[src/rtl/game_level_timer_if.sv]
// rtl/game_level_timer_if.sv - menu-side / level-timer signal bundle; LT_PAUSE_EN adds pausa
interface game_level_timer_if #(
    parameter int TIME_WIDTH = 7
);
    logic [2:0]            estado;
    logic [1:0]            nvl;
    logic                  cn;
    logic                  meta;
    logic                  choque;
`ifdef LT_PAUSE_EN
    logic                  pausa;
`endif
    logic                  mov_tick;
    logic [TIME_WIDTH-1:0] tiempo;
    logic [1:0]            nvl_latched;
    logic                  activo;
    logic                  gano;
    logic                  perdio;

    modport master (
`ifdef LT_PAUSE_EN
        output pausa,
`endif
        output estado, nvl, cn, meta, choque,
        input  mov_tick, tiempo, nvl_latched, activo, gano, perdio
    );

    modport slave (
`ifdef LT_PAUSE_EN
        input  pausa,
`endif
        input  estado, nvl, cn, meta, choque,
        output mov_tick, tiempo, nvl_latched, activo, gano, perdio
    );
endinterface

[src/rtl/game_level_timer.sv]
// rtl/game_level_timer.sv - level latch, vehicle move tick, seconds countdown, win/lose FSM; LT_PAUSE_EN adds pause gating
module game_level_timer #(
    parameter int SEC_DIV    = 50000000,
    parameter int MOV_DIV_L0 = 5000000,
    parameter int MOV_DIV_L1 = 3750000,
    parameter int MOV_DIV_L2 = 2500000,
    parameter int MOV_DIV_L3 = 1250000,
    parameter int TIME_WIDTH = 7,
    parameter int TIME_START = 60
) (
    input logic               clk,
    input logic               rst,
    game_level_timer_if.slave lt
);
    localparam int MOV_MAX01 = (MOV_DIV_L0 > MOV_DIV_L1) ? MOV_DIV_L0 : MOV_DIV_L1;
    localparam int MOV_MAX23 = (MOV_DIV_L2 > MOV_DIV_L3) ? MOV_DIV_L2 : MOV_DIV_L3;
    localparam int MOV_MAX   = (MOV_MAX01 > MOV_MAX23) ? MOV_MAX01 : MOV_MAX23;
    localparam int MOV_W     = (MOV_MAX > 1) ? $clog2(MOV_MAX) : 1;
    localparam int SEC_W     = (SEC_DIV > 1) ? $clog2(SEC_DIV) : 1;
    localparam logic [SEC_W-1:0]      SEC_LAST = SEC_W'(SEC_DIV - 1);
    localparam logic [TIME_WIDTH-1:0] T_START  = TIME_WIDTH'(TIME_START);
    localparam logic [TIME_WIDTH-1:0] T_ONE    = TIME_WIDTH'(1);
    localparam logic [2:0] ESTADO_GAME = 3'b111;
    localparam logic [2:0] ESTADO_MENU = 3'b000;

    typedef enum logic [1:0] {IDLE, RUN, WIN, LOSE} state_t;

    state_t                state, state_nx;
    logic [MOV_W-1:0]      mov_cnt, mov_cnt_nx, mov_last;
    logic [SEC_W-1:0]      sec_cnt, sec_cnt_nx;
    logic [TIME_WIDTH-1:0] tiempo_nx;
    logic [1:0]            nvl_nx;
    logic                  tick_nx;
    logic                  count_en, clear_ev, load_ev;

    assign clear_ev = lt.cn && (lt.estado == ESTADO_MENU);
    assign load_ev  = lt.cn && (lt.estado != ESTADO_MENU);
`ifdef LT_PAUSE_EN
    assign count_en = (lt.estado == ESTADO_GAME) && !lt.pausa;
`else
    assign count_en = (lt.estado == ESTADO_GAME);
`endif

    always_comb begin
        mov_last = MOV_W'(MOV_DIV_L0 - 1);
        case (lt.nvl_latched)
            2'd1:    mov_last = MOV_W'(MOV_DIV_L1 - 1);
            2'd2:    mov_last = MOV_W'(MOV_DIV_L2 - 1);
            2'd3:    mov_last = MOV_W'(MOV_DIV_L3 - 1);
            default: mov_last = MOV_W'(MOV_DIV_L0 - 1);
        endcase
    end

    always_comb begin
        state_nx   = state;
        mov_cnt_nx = mov_cnt;
        sec_cnt_nx = sec_cnt;
        tiempo_nx  = lt.tiempo;
        nvl_nx     = lt.nvl_latched;
        tick_nx    = 1'b0;
        if (clear_ev) begin
            state_nx = IDLE;
        end else begin
            case (state)
                IDLE: if (load_ev) begin
                    state_nx   = RUN;
                    nvl_nx     = lt.nvl;
                    tiempo_nx  = T_START;
                    mov_cnt_nx = '0;
                    sec_cnt_nx = '0;
                end
                RUN: begin
                    // Frog events win over any counting in the same cycle
                    if (lt.meta) begin
                        state_nx = WIN;
                    end else if (lt.choque) begin
                        state_nx = LOSE;
                    end else if (count_en) begin
                        if (mov_cnt == mov_last) begin
                            mov_cnt_nx = '0;
                            tick_nx    = 1'b1;
                        end else begin
                            mov_cnt_nx = mov_cnt + MOV_W'(1);
                        end
                        if (sec_cnt == SEC_LAST) begin
                            sec_cnt_nx = '0;
                            if (lt.tiempo <= T_ONE) begin
                                tiempo_nx = '0;
                                state_nx  = LOSE;
                                tick_nx   = 1'b0;
                            end else begin
                                tiempo_nx = lt.tiempo - T_ONE;
                            end
                        end else begin
                            sec_cnt_nx = sec_cnt + SEC_W'(1);
                        end
                    end
                end
                default: ;
            endcase
        end
    end

    always_ff @(posedge clk or posedge rst) begin
        if (rst) begin
            state          <= IDLE;
            mov_cnt        <= '0;
            sec_cnt        <= '0;
            lt.mov_tick    <= 1'b0;
            lt.tiempo      <= '0;
            lt.nvl_latched <= 2'd0;
            lt.activo      <= 1'b0;
            lt.gano        <= 1'b0;
            lt.perdio      <= 1'b0;
        end else begin
            state          <= state_nx;
            mov_cnt        <= mov_cnt_nx;
            sec_cnt        <= sec_cnt_nx;
            lt.mov_tick    <= tick_nx;
            lt.tiempo      <= tiempo_nx;
            lt.nvl_latched <= nvl_nx;
            lt.activo      <= (state_nx == RUN);
            lt.gano        <= (state_nx == WIN);
            lt.perdio      <= (state_nx == LOSE);
        end
    end
endmodule

[src/flat_wrapper.sv]
// flat-port wrapper written by rule: the top's interface ports become plain ports
module game_level_timer_flat 
#(
    parameter int SEC_DIV    = 50000000,
    parameter int MOV_DIV_L0 = 5000000,
    parameter int MOV_DIV_L1 = 3750000,
    parameter int MOV_DIV_L2 = 2500000,
    parameter int MOV_DIV_L3 = 1250000,
    parameter int TIME_WIDTH = 7,
    parameter int TIME_START = 60
)
  (clk, rst, lt_estado, lt_nvl, lt_cn, lt_meta, lt_choque, lt_mov_tick, lt_tiempo, lt_nvl_latched, lt_activo, lt_gano, lt_perdio);
  game_level_timer_if #(.TIME_WIDTH(TIME_WIDTH)) lt_i ();
  input logic clk;
  input logic rst;
  input wire logic [$bits(lt_i.estado)-1:0] lt_estado;
  input wire logic [$bits(lt_i.nvl)-1:0] lt_nvl;
  input wire logic [$bits(lt_i.cn)-1:0] lt_cn;
  input wire logic [$bits(lt_i.meta)-1:0] lt_meta;
  input wire logic [$bits(lt_i.choque)-1:0] lt_choque;
  output wire logic [$bits(lt_i.mov_tick)-1:0] lt_mov_tick;
  output wire logic [$bits(lt_i.tiempo)-1:0] lt_tiempo;
  output wire logic [$bits(lt_i.nvl_latched)-1:0] lt_nvl_latched;
  output wire logic [$bits(lt_i.activo)-1:0] lt_activo;
  output wire logic [$bits(lt_i.gano)-1:0] lt_gano;
  output wire logic [$bits(lt_i.perdio)-1:0] lt_perdio;
  assign lt_i.estado = lt_estado;
  assign lt_i.nvl = lt_nvl;
  assign lt_i.cn = lt_cn;
  assign lt_i.meta = lt_meta;
  assign lt_i.choque = lt_choque;
  assign lt_mov_tick = lt_i.mov_tick;
  assign lt_tiempo = lt_i.tiempo;
  assign lt_nvl_latched = lt_i.nvl_latched;
  assign lt_activo = lt_i.activo;
  assign lt_gano = lt_i.gano;
  assign lt_perdio = lt_i.perdio;
  game_level_timer #(.SEC_DIV(SEC_DIV), .MOV_DIV_L0(MOV_DIV_L0), .MOV_DIV_L1(MOV_DIV_L1), .MOV_DIV_L2(MOV_DIV_L2), .MOV_DIV_L3(MOV_DIV_L3), .TIME_WIDTH(TIME_WIDTH), .TIME_START(TIME_START)) u_core (.clk(clk), .rst(rst), .lt(lt_i));
endmodule
[config.mk]
export PLATFORM = ihp-sg13g2
export DESIGN_NAME = game_level_timer_flat
export DESIGN_NICKNAME = d
export VERILOG_FILES = /design/src/rtl/game_level_timer_if.sv /design/src/rtl/game_level_timer.sv /design/src/flat_wrapper.sv
export SDC_FILE = /design/constraint.sdc
export NUM_CORES = 1
export LEC_CHECK = 0
export BUFFER_PORTS_ARGS = -buffer_cell sg13g2_buf_2
export CORE_MARGIN = 20
export CORE_UTILIZATION = 62
export CTS_CLUSTER_DIAMETER = 40
export DETAILED_ROUTE_END_ITERATION = 12
export PLACE_DENSITY = 0.94
export SLEW_MARGIN = 20
export SYNTH_ARGS = -nofsm -noshare
export SYNTH_HDL_FRONTEND = slang
export SYNTH_SLANG_ARGS = --single-unit
export TNS_END_PERCENT = 20
[constraint.sdc]
create_clock -name clk -period 3.75 [get_ports clk]
set_input_delay 0.1875 -clock clk [delete_from_list [all_inputs] [get_ports clk]]
set_output_delay 0.1875 -clock clk [all_outputs]
set_load 0.05 [all_outputs]
* After elaboration in Yosys (flattened, before gate mapping)
Cells that the tools add are included.
** Word-level totals
- Bits in registers :: 64
- Input port bits :: 10
- Output and inout port bits :: 13
** Operators by class
- $add $sub $neg :: 3
- Order comparisons :: 1
- Equality and inequality tests :: 15
- Mux-type cells :: 36
- Bitwise logic cells :: 1
- Reductions and logical operators :: 9
** Operator list (number)
- 26-bit two-way mux :: 5
- 23-bit two-way mux :: 5
- 23-bit case mux with 3 select lines :: 1
- 26-bit case mux with 2 select lines :: 1
- 23-bit case mux with 2 select lines :: 1
- 7-bit two-way mux :: 6
- 26-bit by 1-bit adder with 26-bit output, second input constant :: 1
- 26-bit equality test, second input constant :: 1
- 23-bit by 1-bit adder with 23-bit output, second input constant :: 1
- 23-bit equality test :: 1
- 2-bit two-way mux :: 7
- 7-bit case mux with 2 select lines :: 1
- 2-bit equality test, second input constant :: 4
- 1-bit two-way mux :: 8
- 7-bit by 1-bit <= comparator with 1-bit output, second input constant :: 1
- 7-bit AND reduction :: 1
- 7-bit by 1-bit subtractor with 7-bit output, second input constant :: 1
- 2-bit by 1-bit equality test with 1-bit output, second input constant :: 3
- 2-bit by 1-bit != test with 1-bit output, second input constant :: 3
- 6-bit AND reduction :: 1
- 2-bit != test, second input constant :: 2
- 2-bit case mux with 2 select lines :: 1
- 3-bit equality test, second input constant :: 1
- 3-bit logical NOT :: 1
- 6 further kinds :: 7

* Depth between registers and ports, before layout
Gate-level depths: netlist of the first run.
- Word-level depth :: 11
- Depth in mapped cells :: 9

* Worst setup path before layout of the first run
No wires, ideal clock.
- Path kind :: register -> register
- Start :: register, netlist name u_core.lt.nvl_latched[1]
- End :: register u_core.mov_cnt[10]
- Library setup time :: 0.120 ns
- Arrival :: 1.337 ns
- Path slack :: 2.292 ns
- Stages on the path, launching flop included :: 8
- Buffers on the path :: 1
- Cells stage by stage :: dfrbpq_1 > xor2_1 > nand4_1 > a22oi_1 > nand4_1 > a21oi_2 > buf_2 > nor2_1
** On the way
- Longest elaborated chain between the ends :: 8
** RTL lines
- 2-bit equality test or 2-bit by 1-bit equality test with 1-bit output (tied branches) :: RTL line game_level_timer.sv:46 : case (lt.nvl_latched)
- 23-bit case mux with 3 select lines (*) :: RTL line game_level_timer.sv:46
- 23-bit equality test (*) :: RTL line game_level_timer.sv:79 : if (mov_cnt == mov_last) begin
- 23-bit two-way mux (*) :: RTL line game_level_timer.sv:79
- 23-bit two-way mux (*) :: RTL line game_level_timer.sv:78 : end else if (count_en) begin
- 23-bit two-way mux (*) :: RTL line game_level_timer.sv:76 : end else if (lt.choque) begin
- 23-bit two-way mux (*) :: RTL line game_level_timer.sv:74 : if (lt.meta) begin
- 23-bit case mux with 2 select lines (*) :: RTL line game_level_timer.sv:64 : case (state)
- to (signal assigned) :: RTL line game_level_timer.sv:117 : mov_cnt <= mov_cnt_nx;
- to (decl) :: RTL line game_level_timer.sv:29 : logic [MOV_W-1:0] mov_cnt, mov_cnt_nx, mov_last;
Every way passes the cells marked *; elsewhere a longest branch is shown, timed or not. The select of a mux whose other input is x is not followed.
A chain may end at the register's enable or synchronous reset.

* Worst setup path in the final report of the first run
- Start :: register u_core.state[1]
- End :: register u_core.sec_cnt[18]
** On the way
- Longest elaborated chain between the ends :: 3
** RTL lines
- from (decl) :: RTL line game_level_timer.sv:28 : state_t state, state_nx;
- from (signal assigned) :: RTL line game_level_timer.sv:116 : state <= state_nx;
- 2-bit by 1-bit equality test with 1-bit output or 2-bit logical NOT (tied branches) :: RTL line game_level_timer.sv:64
- 2-bit by 1-bit != test with 1-bit output (no line), or another cell as far along
- 6-bit AND reduction (no line)
- to (signal assigned) :: RTL line game_level_timer.sv:118 : sec_cnt <= sec_cnt_nx;
- to (decl) :: RTL line game_level_timer.sv:30 : logic [SEC_W-1:0] sec_cnt, sec_cnt_nx;
Several ways; a longest one is shown, not always the timed one.

==> results of run 1 <==
==> flip-flops by register name (all words and copies together) (netlist names) <==
name,flops
u_core.lt.perdio,1
u_core.lt.activo,1
u_core.lt.nvl_latched,2
u_core.mov_cnt,23
u_core.lt.mov_tick,1
u_core.state,2
u_core.lt.tiempo,7
u_core.sec_cnt,26
u_core.lt.gano,1
==> cell families (layout without fill, tap and decap cells) <==
| family | count (synthesis) | in the layout | share of synthesized area [%] |
|---|---|---|---|
| buffers and inverters | 32 | 81 | 3.66 |
| XOR/XNOR | 38 | 38 | 8.68 |
| multiplexers | 4 | 4 | 1.14 |
| flip-flops | 64 | 64 | 49.4 |
| AND/OR/NAND/NOR | 212 | 212 | 31.1 |
| AO/OA/AOI/OAI | 38 | 38 | 6.02 |
==> Yosys cell counts (all sizes together) (7+ instances only) <==
library cell	count	share of area, %
dfrbpq	64	49
nor2	55	6.3
nand4	29	5.0
nand3	28	4.0
nand2	26	3.0
xor2	22	5.0
o21ai	18	2.6
inv	17	1.5
nor3	16	2.4
xnor2	16	3.7
buf	15	2.2
and2	11	1.6
and3	10	2.0
a21oi	9	1.4
nand2b	8	1.1
and4	7	1.6
nor4	7	1.7
==> how the worst max path moves through the flow <==
stage,end,slack (ns),cells after the start
2_1_floorplan,u_core.lt.activo,2.23,1
3_3_place_gp,u_core.sec_cnt[18],1.93,9
3_5_place_dp,u_core.sec_cnt[18],1.86,9
4_1_cts,u_core.sec_cnt[18],1.84,8
5_1_grt,u_core.sec_cnt[18],1.63,8
6_report,u_core.sec_cnt[18],1.77,8
==> where the power goes <==
part | switching [mW] | internal, mW | total [mW]
sequential | 0.0529 | 1.01 | 1.07
clock | 0.180 | 0.321 | 0.501
combinational | 0.174 | 0.0917 | 0.265
==> metal layers <==
layer   up-vias  part of all wire (%)  wire (um)  GRT usage, %
Metal5        -                  0.15         17             0
Metal2     1413                    56       6400          22.7
Metal3      111                    39       4360          11.1
Metal4        2                   4.9        550        0.0712
Metal1     1511                     -          -             -
==> worst max-delay path, delay by kind of cell (launching register included) <==
kind                   cells  cell delay (ns)
AND/OR/NAND/NOR            5             0.79
flip-flops                 1             0.22
AO/OA/AOI/OAI              1             0.38
buffers and inverters      2             0.48
==> area by class of cell <==
class,instances,share of cell area (%)
clock buffer,17,5.60
inverter,17,1.32
multi-input combinational,292,42.7
sequential,64,44.8
timing repair buffer,47,5.58
==> timing repair <==
item,CTS,global route
endpoints found under the hold margin,0,1
resized for setup,0,0
hold buffers,0,1
endpoints found under the setup margin,0,0
==> metrics by stage <==
step	utilization, %	hold slack [ns]	setup WS, ns
floorplan	-	0.279	2.23
global placement	66.5	0.275	1.93
detailed placement	66.5	0.278	1.86
CTS	70.4	0.00514	1.84
global route	70.6	0.0131	1.63
finish	70.6	0.0444	1.77
==> metrics.txt, run 1 <==
status complete, but fails checks; failing checks fanout limit; slowest CP cell a221oi_1; Worst-path clk slew 0.03 ns; initial antenna violation count 0; average instance area after synthesis 16.4 um2; max-slew headroom at the worst pin 83.0%; power per cell area roughly 260 nW/um2; Skew-Pair Late Insertion Delay 0.33 ns; share of cells above drive strength 1 10.1%; synth-to-layout area growth 10.1%; wire per inst 25.9 um; Setup TNS Final 0 ns; CTS tree built; routability cong. approximately 0.47; largest net degree at the start of global routing 17; Worst Setup End Kind flip-flop; Tapcells 0; clk sinks 64; crit-path cells nor3_1 -> nand2_1 -> a221oi_1 -> buf_1 -> buf_1 -> nand4_1 -> or4_1 -> nand2_1; Die X-Extent 141 um; vias in the first global route 2938; Final Power 1.83 mW; Starting Density 64.1%; Total GRT Usage 8.09%; # IOs 23; n_diodes 0; unrepaired setup endpoints after global routing no; final worst clock skew 0.00763 ns; Nets roughly 450; Worst Path Max Fanout 8; via count 3037; Setup Buffers After CTS 0; pins over their fanout limit 1; number of H-tree levels 4; crit path time final 1.98 ns; placed cell area ~6600 um2; Final Instance Area 6990 um2; CTS Root Cell buf_4; Vias/cell 6.95; Remaining DRCs 0; Reg2Reg Setup Slack ~1.8 ns; FF+latch count, synth 64; sequential share of the synthesized area between 40 and 50%; Most used DFF post-synth dfrbpq_1; VDD IR max 3.10 mV; row count 26; DR iter-0 viols 265; critical path required time 3.96 ns; grt ovf 0; min-delay src lt_nvl[1]; launching point of the worst reg2reg path u_core.state[1]; Syn Nets approximately 400; most frequent cells in the layout 64 x dfrbpq_1, 55 x nor2_1, 29 x nand4_1; Final Max Slew Viols 0; Detail Placement HPWL 8220 um; final cell count without fillers approximately 440; dpl cells around 420; Worst Setup SP u_core.state[1]; endpoints failing setup 0; synthesized area ~6400 um2; footprint of the multi-input gates 2980 um2; Arr. time, crit path ~2.2 ns; FF-to-FF path depth 8; RR Endpoint u_core.sec_cnt[18]; Crit Path Class reg -> reg; Synth Instances 388; final wirelength 11300 um; count of cell types in the netlist 31; fill cell count 449; die height 141 um; Tightest Pin Transition roughly 0.43 ns; YS warnings 1; Core Footprint 9910 um2; Hold Path Class in -> reg; DRT Pass-1 Iters 4; Period Utilization, post-route 52.9%; Max clock buf depth 2; FF/Latch Area 3140 um2; Port Buffers 22; Max Clk Rate 0.504 GHz; Die ar. 19900 um2; Worst Setup Start Kind flip-flop; first-pass GRT wire length 18300 um; Final Hold Violating Endpoints 0; Detail Route Antenna Nets 0; clock buffer count from CTS 17; leak pwr between 200 and 250 nW; Hold EP u_core.lt.nvl_latched[1]; Hold Crit Depth 2; maxcap violations 0; leading cell type in the layout, fill and taps excluded dfrbpq_1; max incr delay on CP 0.38 ns
Power figures use the tool's default switching activity.
==> run 2, diff against run 1 <==
- CORE_UTILIZATION: 62 -> 60
- PLACE_DENSITY: 0.94 -> 0.91
- clock period: 3.75 -> 1.9 ns (I/O delays scaled with it)
==> metrics.txt, run 2 (synthesis gave the netlist of run 1 again) <==
slowest CP cell a221oi_1; Arr. time, crit path 1.89 ns (-0.31 ns); launching point of the worst reg2reg path u_core.state[1]; Detail Placement HPWL 8620 um (+4.9%); Crit Path Class reg -> reg; Period Utilization, post-route 88.5% (+36 points); Hold Crit Depth 4 (+2); Final Instance Area 7080 um2 (+1.2%); Starting Density 62.9% (-1.2 points); FF-to-FF path depth 8 (unchanged); unrepaired setup endpoints after global routing no; Skew-Pair Late Insertion Delay 0.33 ns (about the same); PnR worst setup slack 0.219 ns (-1.55 ns); DR iter-0 viols 363 (+37%); final wirelength 11800 um (+4.1%); leak pwr 238 nW (+8.8%); Buffers & Inverters on Critical Path 2 (unchanged); Core Footprint 10100 um2 (+1.9%); final worst clock skew 0.00601 ns (-0.00162 ns); clock buffer count from CTS 17 (unchanged); max-slew headroom at the worst pin 84.8% (+1.8 points); clk sinks 64 (unchanged); VDD IR max 7.57 mV (+140%); max reg flops 26 (unchanged); min-delay src lt_meta; row count 26 (unchanged); largest net degree at the start of global routing 17 (unchanged); endpoints failing setup 0 (unchanged); Final Hold Violating Endpoints 0 (unchanged); Die ar. 20400 um2 (+2.4%); Worst Path Max Fanout 8 (unchanged); # IOs 23 (unchanged); crit path time final 1.68 ns (-0.303 ns); final cell count without fillers 447 (+2.3%); Vias/cell 7.00 (+0.76%); vias in the first global route 3069 (+4.5%); grt ovf 0 (unchanged); Top Metal Used Metal4; Worst Setup SP u_core.state[1]; Die X-Extent 143 um (+1.2%); via count 3130 (+3.1%); post-layout util 70.1% (-0.48 points); most frequent cells in the layout 64 x dfrbpq_1, 55 x nor2_1, 31 x buf_1; share of cells above drive strength 1 10.3% (+0.22 points); Detail Route Antenna Nets 0 (unchanged); Remaining DRCs 0 (unchanged); routability cong. 0.470 (-0.68%); DR WL Metal3 4710 um (+8.0%); Total GRT Usage 8.33% (+0.24 points); status complete, but fails checks; Tightest Pin Transition 0.382 ns (-0.0444 ns); RR Endpoint u_core.mov_cnt[14]; Tapcells 0 (unchanged); Max Clk Rate 0.595 GHz (+18%); number of gates resized after cts 0 (unchanged); Largest regs u_core.sec_cnt x26, u_core.mov_cnt x23, u_core.lt.tiempo x7; Max clock buf depth 2 (unchanged); Fin Hold WS 0.0505 ns (+0.00602 ns); pins over their fanout limit 1 (unchanged); dpl ws 0.256 ns (-1.61 ns); synth-to-layout area growth 11.5%; Nets 459 (+2.2%); wire per inst 26.4 um (+1.8%); Biggest register u_core.sec_cnt; maxcap violations 0 (unchanged); Metal2 WL 6450 um (+0.80%); CP top delay family simple AND/OR/NAND/NOR gates; Worst-path clk slew 0.03 ns (about the same); Worst Setup Start Kind flip-flop; failing checks fanout limit; Final Power 3.64 mW (+98%); Hold EP u_core.lt.gano; dpl cells 428 (+2.1%); Reg2Reg Setup Slack 0.22 ns (-1.55 ns); Hold Path Class in -> reg; Port Buffers 22 (unchanged); DRT Pass-1 Iters 4 (unchanged); number of H-tree levels 4 (unchanged); CTS tree built; leading cell type in the layout, fill and taps excluded dfrbpq_1; initial antenna violation count 0 (unchanged); Metal4 WL 632 um (+15%); die height 143 um (+1.2%); first-pass GRT wire length 19100 um (+4.4%); max incr delay on CP 0.23 ns (-0.15 ns); n_diodes 0 (unchanged); critical path required time 2.11 ns (-1.85 ns); most frequent CP cell buf_1; Setup TNS Final 0 ns (unchanged); Final Max Slew Viols 0 (unchanged); placed cell area 6660 um2 (+1.0%); crit-path cells nor3_1 -> nand2_1 -> a221oi_1 -> buf_1 -> buf_1 -> nand4_1 -> xor2_1 -> nor2_1; Worst Setup End Kind flip-flop; power per cell area 514 nW/um2 (+96%); CTS Root Cell buf_4
==> run 2: cell count changes in the layout (fill, tap and decap cells not counted) <==
cell           previous run  this run
buf_1                    24        31
buf_2                    22        24
dlygate4sd3_1             1         2
==> run 2: final cells by class <==
type | count | area [um2]
Sequential cell | 64 | 3140
Clock buffer | 17 | 392
Multi-Input combinational cell | 292 | 2980
Inverter | 17 | 92.5
Timing Repair Buffer | 57 | 475
Fill cell | 418 | 3020
==> run 2: power breakdown <==
| group | internal (mW) | switching, mW | total, mW |
|---|---|---|---|
| sequential | 2.00 | 0.0980 | 2.10 |
| combinational | 0.188 | 0.354 | 0.542 |
| clock | 0.633 | 0.362 | 0.996 |
| total | 2.82 | 0.814 | 3.64 |
==> run 2: worst max path at each step <==
stage          slack (ns)                  to  cells past startpoint
2_1_floorplan        0.44  u_core.mov_cnt[10]                      7
6_report             0.22  u_core.mov_cnt[14]                      8
3_5_place_dp         0.26  u_core.mov_cnt[12]                      8
5_1_grt              0.05  u_core.mov_cnt[14]                      8
4_1_cts              0.24  u_core.mov_cnt[14]                      8
3_3_place_gp         0.34      u_core.lt.gano                      7
==> run 2: routing by layer <==
| metal | track usage, % | vias up |
|---|---|---|
| Metal3 | 11.3 | 112 |
| Metal5 | 0 | - |
| Metal4 | 0.440 | 0 |
| Metal2 | 23.1 | 1484 |
| Metal1 | - | 1534 |
==> run 2: worst reg2reg max path: cells and delay by family, from the launching register on <==
family / cells / stage delay (ns)
AND/OR/NAND/NOR: 4 / 0.57
XOR/XNOR: 1 / 0.14
buffers and inverters: 2 / 0.40
flip-flops: 1 / 0.22
AO/OA/AOI/OAI: 1 / 0.23
==> run 2: timing repair <==
action,CTS,global route
hold buffers,2,0
setup buffers,0,0
hold endpoints to repair,2,0
==> run 3, diff against run 2 <==
- clock period: 1.9 -> 1.6 ns (I/O delays scaled with it)
==> metrics.txt, run 3 (synthesis gave the netlist of run 1 again) <==
Final Hold Violating Endpoints 0 (unchanged); Worst Setup Start Kind flip-flop; Die ar. 20400 um2 (unchanged); CTS tree built; Total GRT Usage 8.27% (-0.055 points); max reg flops 26 (unchanged); Final Max Slew Viols 0 (unchanged); row count 26 (unchanged); synth-to-layout area growth 13.0%; final wirelength 11400 um (-3.2%); Period Utilization, post-route 95.3% (+6.8 points); Reg2Reg Setup Slack 0.08 ns (-0.14 ns); footprint of the multi-input gates 2980 um2 (unchanged); Hold EP u_core.lt.perdio; wire per inst 24.9 um (-5.8%); Fin Hold WS 0.0369 ns (-0.0136 ns); PnR worst setup slack 0.0753 ns (-0.144 ns); Clock power frac 27.0% (-0.4 points); Detail Route Antenna Nets 0 (unchanged); vias in the first global route 3004 (-2.1%); number of H-tree levels 4 (unchanged); DRT Pass-1 Iters 4 (unchanged); Hold Path Class in -> reg; largest net degree at the start of global routing 17 (unchanged); failing checks fanout limit; Tightest Pin Transition 0.355 ns (-0.0274 ns); min-delay src lt_cn; # IOs 23 (unchanged); FF/Latch Area 3140 um2 (unchanged); first-pass GRT wire length 18700 um (-2.0%); n_diodes 0 (unchanged); Tapcells 0 (unchanged); Port Buffers 22 (unchanged); Nets 471 (+2.6%); Vias/cell 6.76 (-3.5%); endpoints failing setup 0 (unchanged); FF-to-FF path depth 7 (-1); unrepaired setup endpoints after global routing yes; routability cong. 0.468 (-0.34%); CTS Root Cell buf_4; crit path time final 1.52 ns (-0.156 ns); leading cell type in the layout, fill and taps excluded dfrbpq_1; Switching Share 22.3% (-0.10 points); Crit Path Class reg -> reg; leak pwr 226 nW (-5.4%); DR iter-0 viols 277 (-24%); Worst Path Max Fanout 7 (-1); via count 3101 (-0.93%); share of cells above drive strength 1 11.3% (+1.0 points); clock buffer count from CTS 17 (unchanged); final worst clock skew 0.0123 ns (+0.00631 ns); sequential share of power 57.4% (-0.3 points); Arr. time, crit path 1.71 ns (-0.18 ns); clk sinks 64 (unchanged); die height 143 um (unchanged); NetSw 0.966 mW (+19%); Cell Int Power 3.37 mW (+19%); Max clock buf depth 2 (unchanged); Biggest register u_core.sec_cnt; Die X-Extent 143 um (unchanged); max-slew headroom at the worst pin 85.9% (+1.1 points); maxcap violations 0 (unchanged); Detail Placement HPWL 8490 um (-1.5%); Core Footprint 10100 um2 (unchanged); combinational group share of total power 15.5% (+0.6 points); status complete, but fails checks; Remaining DRCs 0 (unchanged); Worst-path clk slew 0.03 ns (about the same); pins over their fanout limit 1 (unchanged); Starting Density 62.9% (unchanged); dpl ws 0.0850 ns (-0.171 ns); VDD IR max 6.77 mV (-11%); launching point of the worst reg2reg path u_core.sec_cnt[2]; Max Clk Rate 0.656 GHz (+10%); grt ovf 0 (unchanged); initial antenna violation count 0 (unchanged); Hold Crit Depth 4 (unchanged); fill cell count 447 (+6.9%); most frequent cells in the layout 64 x dfrbpq_1, 55 x nor2_1, 37 x buf_1; power per cell area 604 nW/um2 (+18%); Largest regs u_core.sec_cnt x26, u_core.mov_cnt x23, u_core.lt.tiempo x7; critical path required time 1.78 ns (-0.33 ns); Skew-Pair Late Insertion Delay 0.34 ns (about the same); Worst Setup End Kind flip-flop; RR Endpoint u_core.lt.gano
[run 3: cell types whose count changed in the layout (fill, tap and decap cells not counted)]
cell / change
buf_2: +6
buf_1: +6
[run 3: what timing repair did]
item                                   CTS  global route
setup endpoints to repair                0            21
setup buffers                            0             2
hold buffers                             2             0
endpoints found under the hold margin    2             0
resized for setup                        0             5
[run 3: critical path, stage by stage, from the launching register on]
cell and delay, ns:
dfrbpq_1 0.22, and3_1 0.18, and4_1 0.23, nand4_1 0.12, buf_2 0.14, or3_1 0.16
a21o_1 0.16, nor4_1 0.16
[run 3: layout make-up]
class	count	area share, %
Sequential cell	64	43.7
Clock buffer	17	5.46
Multi-Input combinational cell	292	41.6
Timing Repair Buffer	69	7.99
Inverter	17	1.29
[run 3: power by group through the flow]
stage | combinational (mW) | clock [mW] | sequential, mW
after floorplan | 0.369 | 0 | 2.58
after global placement | 0.623 | 0 | 2.50
after detailed placement | 0.647 | 0 | 2.51
after CTS | 0.658 | 1.19 | 2.49
after global routing | 0.731 | 1.26 | 2.51
final | 0.673 | 1.17 | 2.49
[run 3: how the worst max path moves through the flow]
stage | endpoint | slack, ns | startpoint | depth (start not counted)
floorplan | u_core.mov_cnt[10] | 0.14 | u_core.lt.nvl_latched[1] | 7
global placement | u_core.mov_cnt[6] | 0.15 | u_core.state[1] | 8
detailed placement | u_core.sec_cnt[15] | 0.09 | u_core.sec_cnt[2] | 7
CTS | u_core.sec_cnt[15] | 0.07 | u_core.sec_cnt[2] | 7
global route | u_core.sec_cnt[15] | -0.002 | u_core.state[0] | 8
finish | u_core.lt.gano | 0.08 | u_core.sec_cnt[2] | 7
[run 3: through the flow]
step | power (mW) | cell area (um2) | util (%) | setup TNS [ns] | cells
2_1_floorplan | 2.95 | 6350 | - | 0 | 388
3_3_place_gp | 3.13 | 6730 | 66.7 | 0 | 438
3_5_place_dp | 3.15 | 6730 | 66.7 | 0 | 438
4_1_cts | 4.34 | 7150 | 70.9 | 0 | 457
5_1_grt | 4.50 | 7180 | 71.1 | -0.00155 | 459
6_report | 4.34 | 7180 | 71.1 | 0 | 459
[run 3: routing by layer]
| metal | vias to the layer above | routed length [um] | global-route usage [%] |
|---|---|---|---|
| Metal2 | 1398 | 5970 | 22.7 |
| Metal3 | 149 | 4610 | 11.5 |
| Metal5 | - | 27 | 0 |
| Metal1 | 1550 | - | - |
| Metal4 | 4 | 806 | 0.255 |
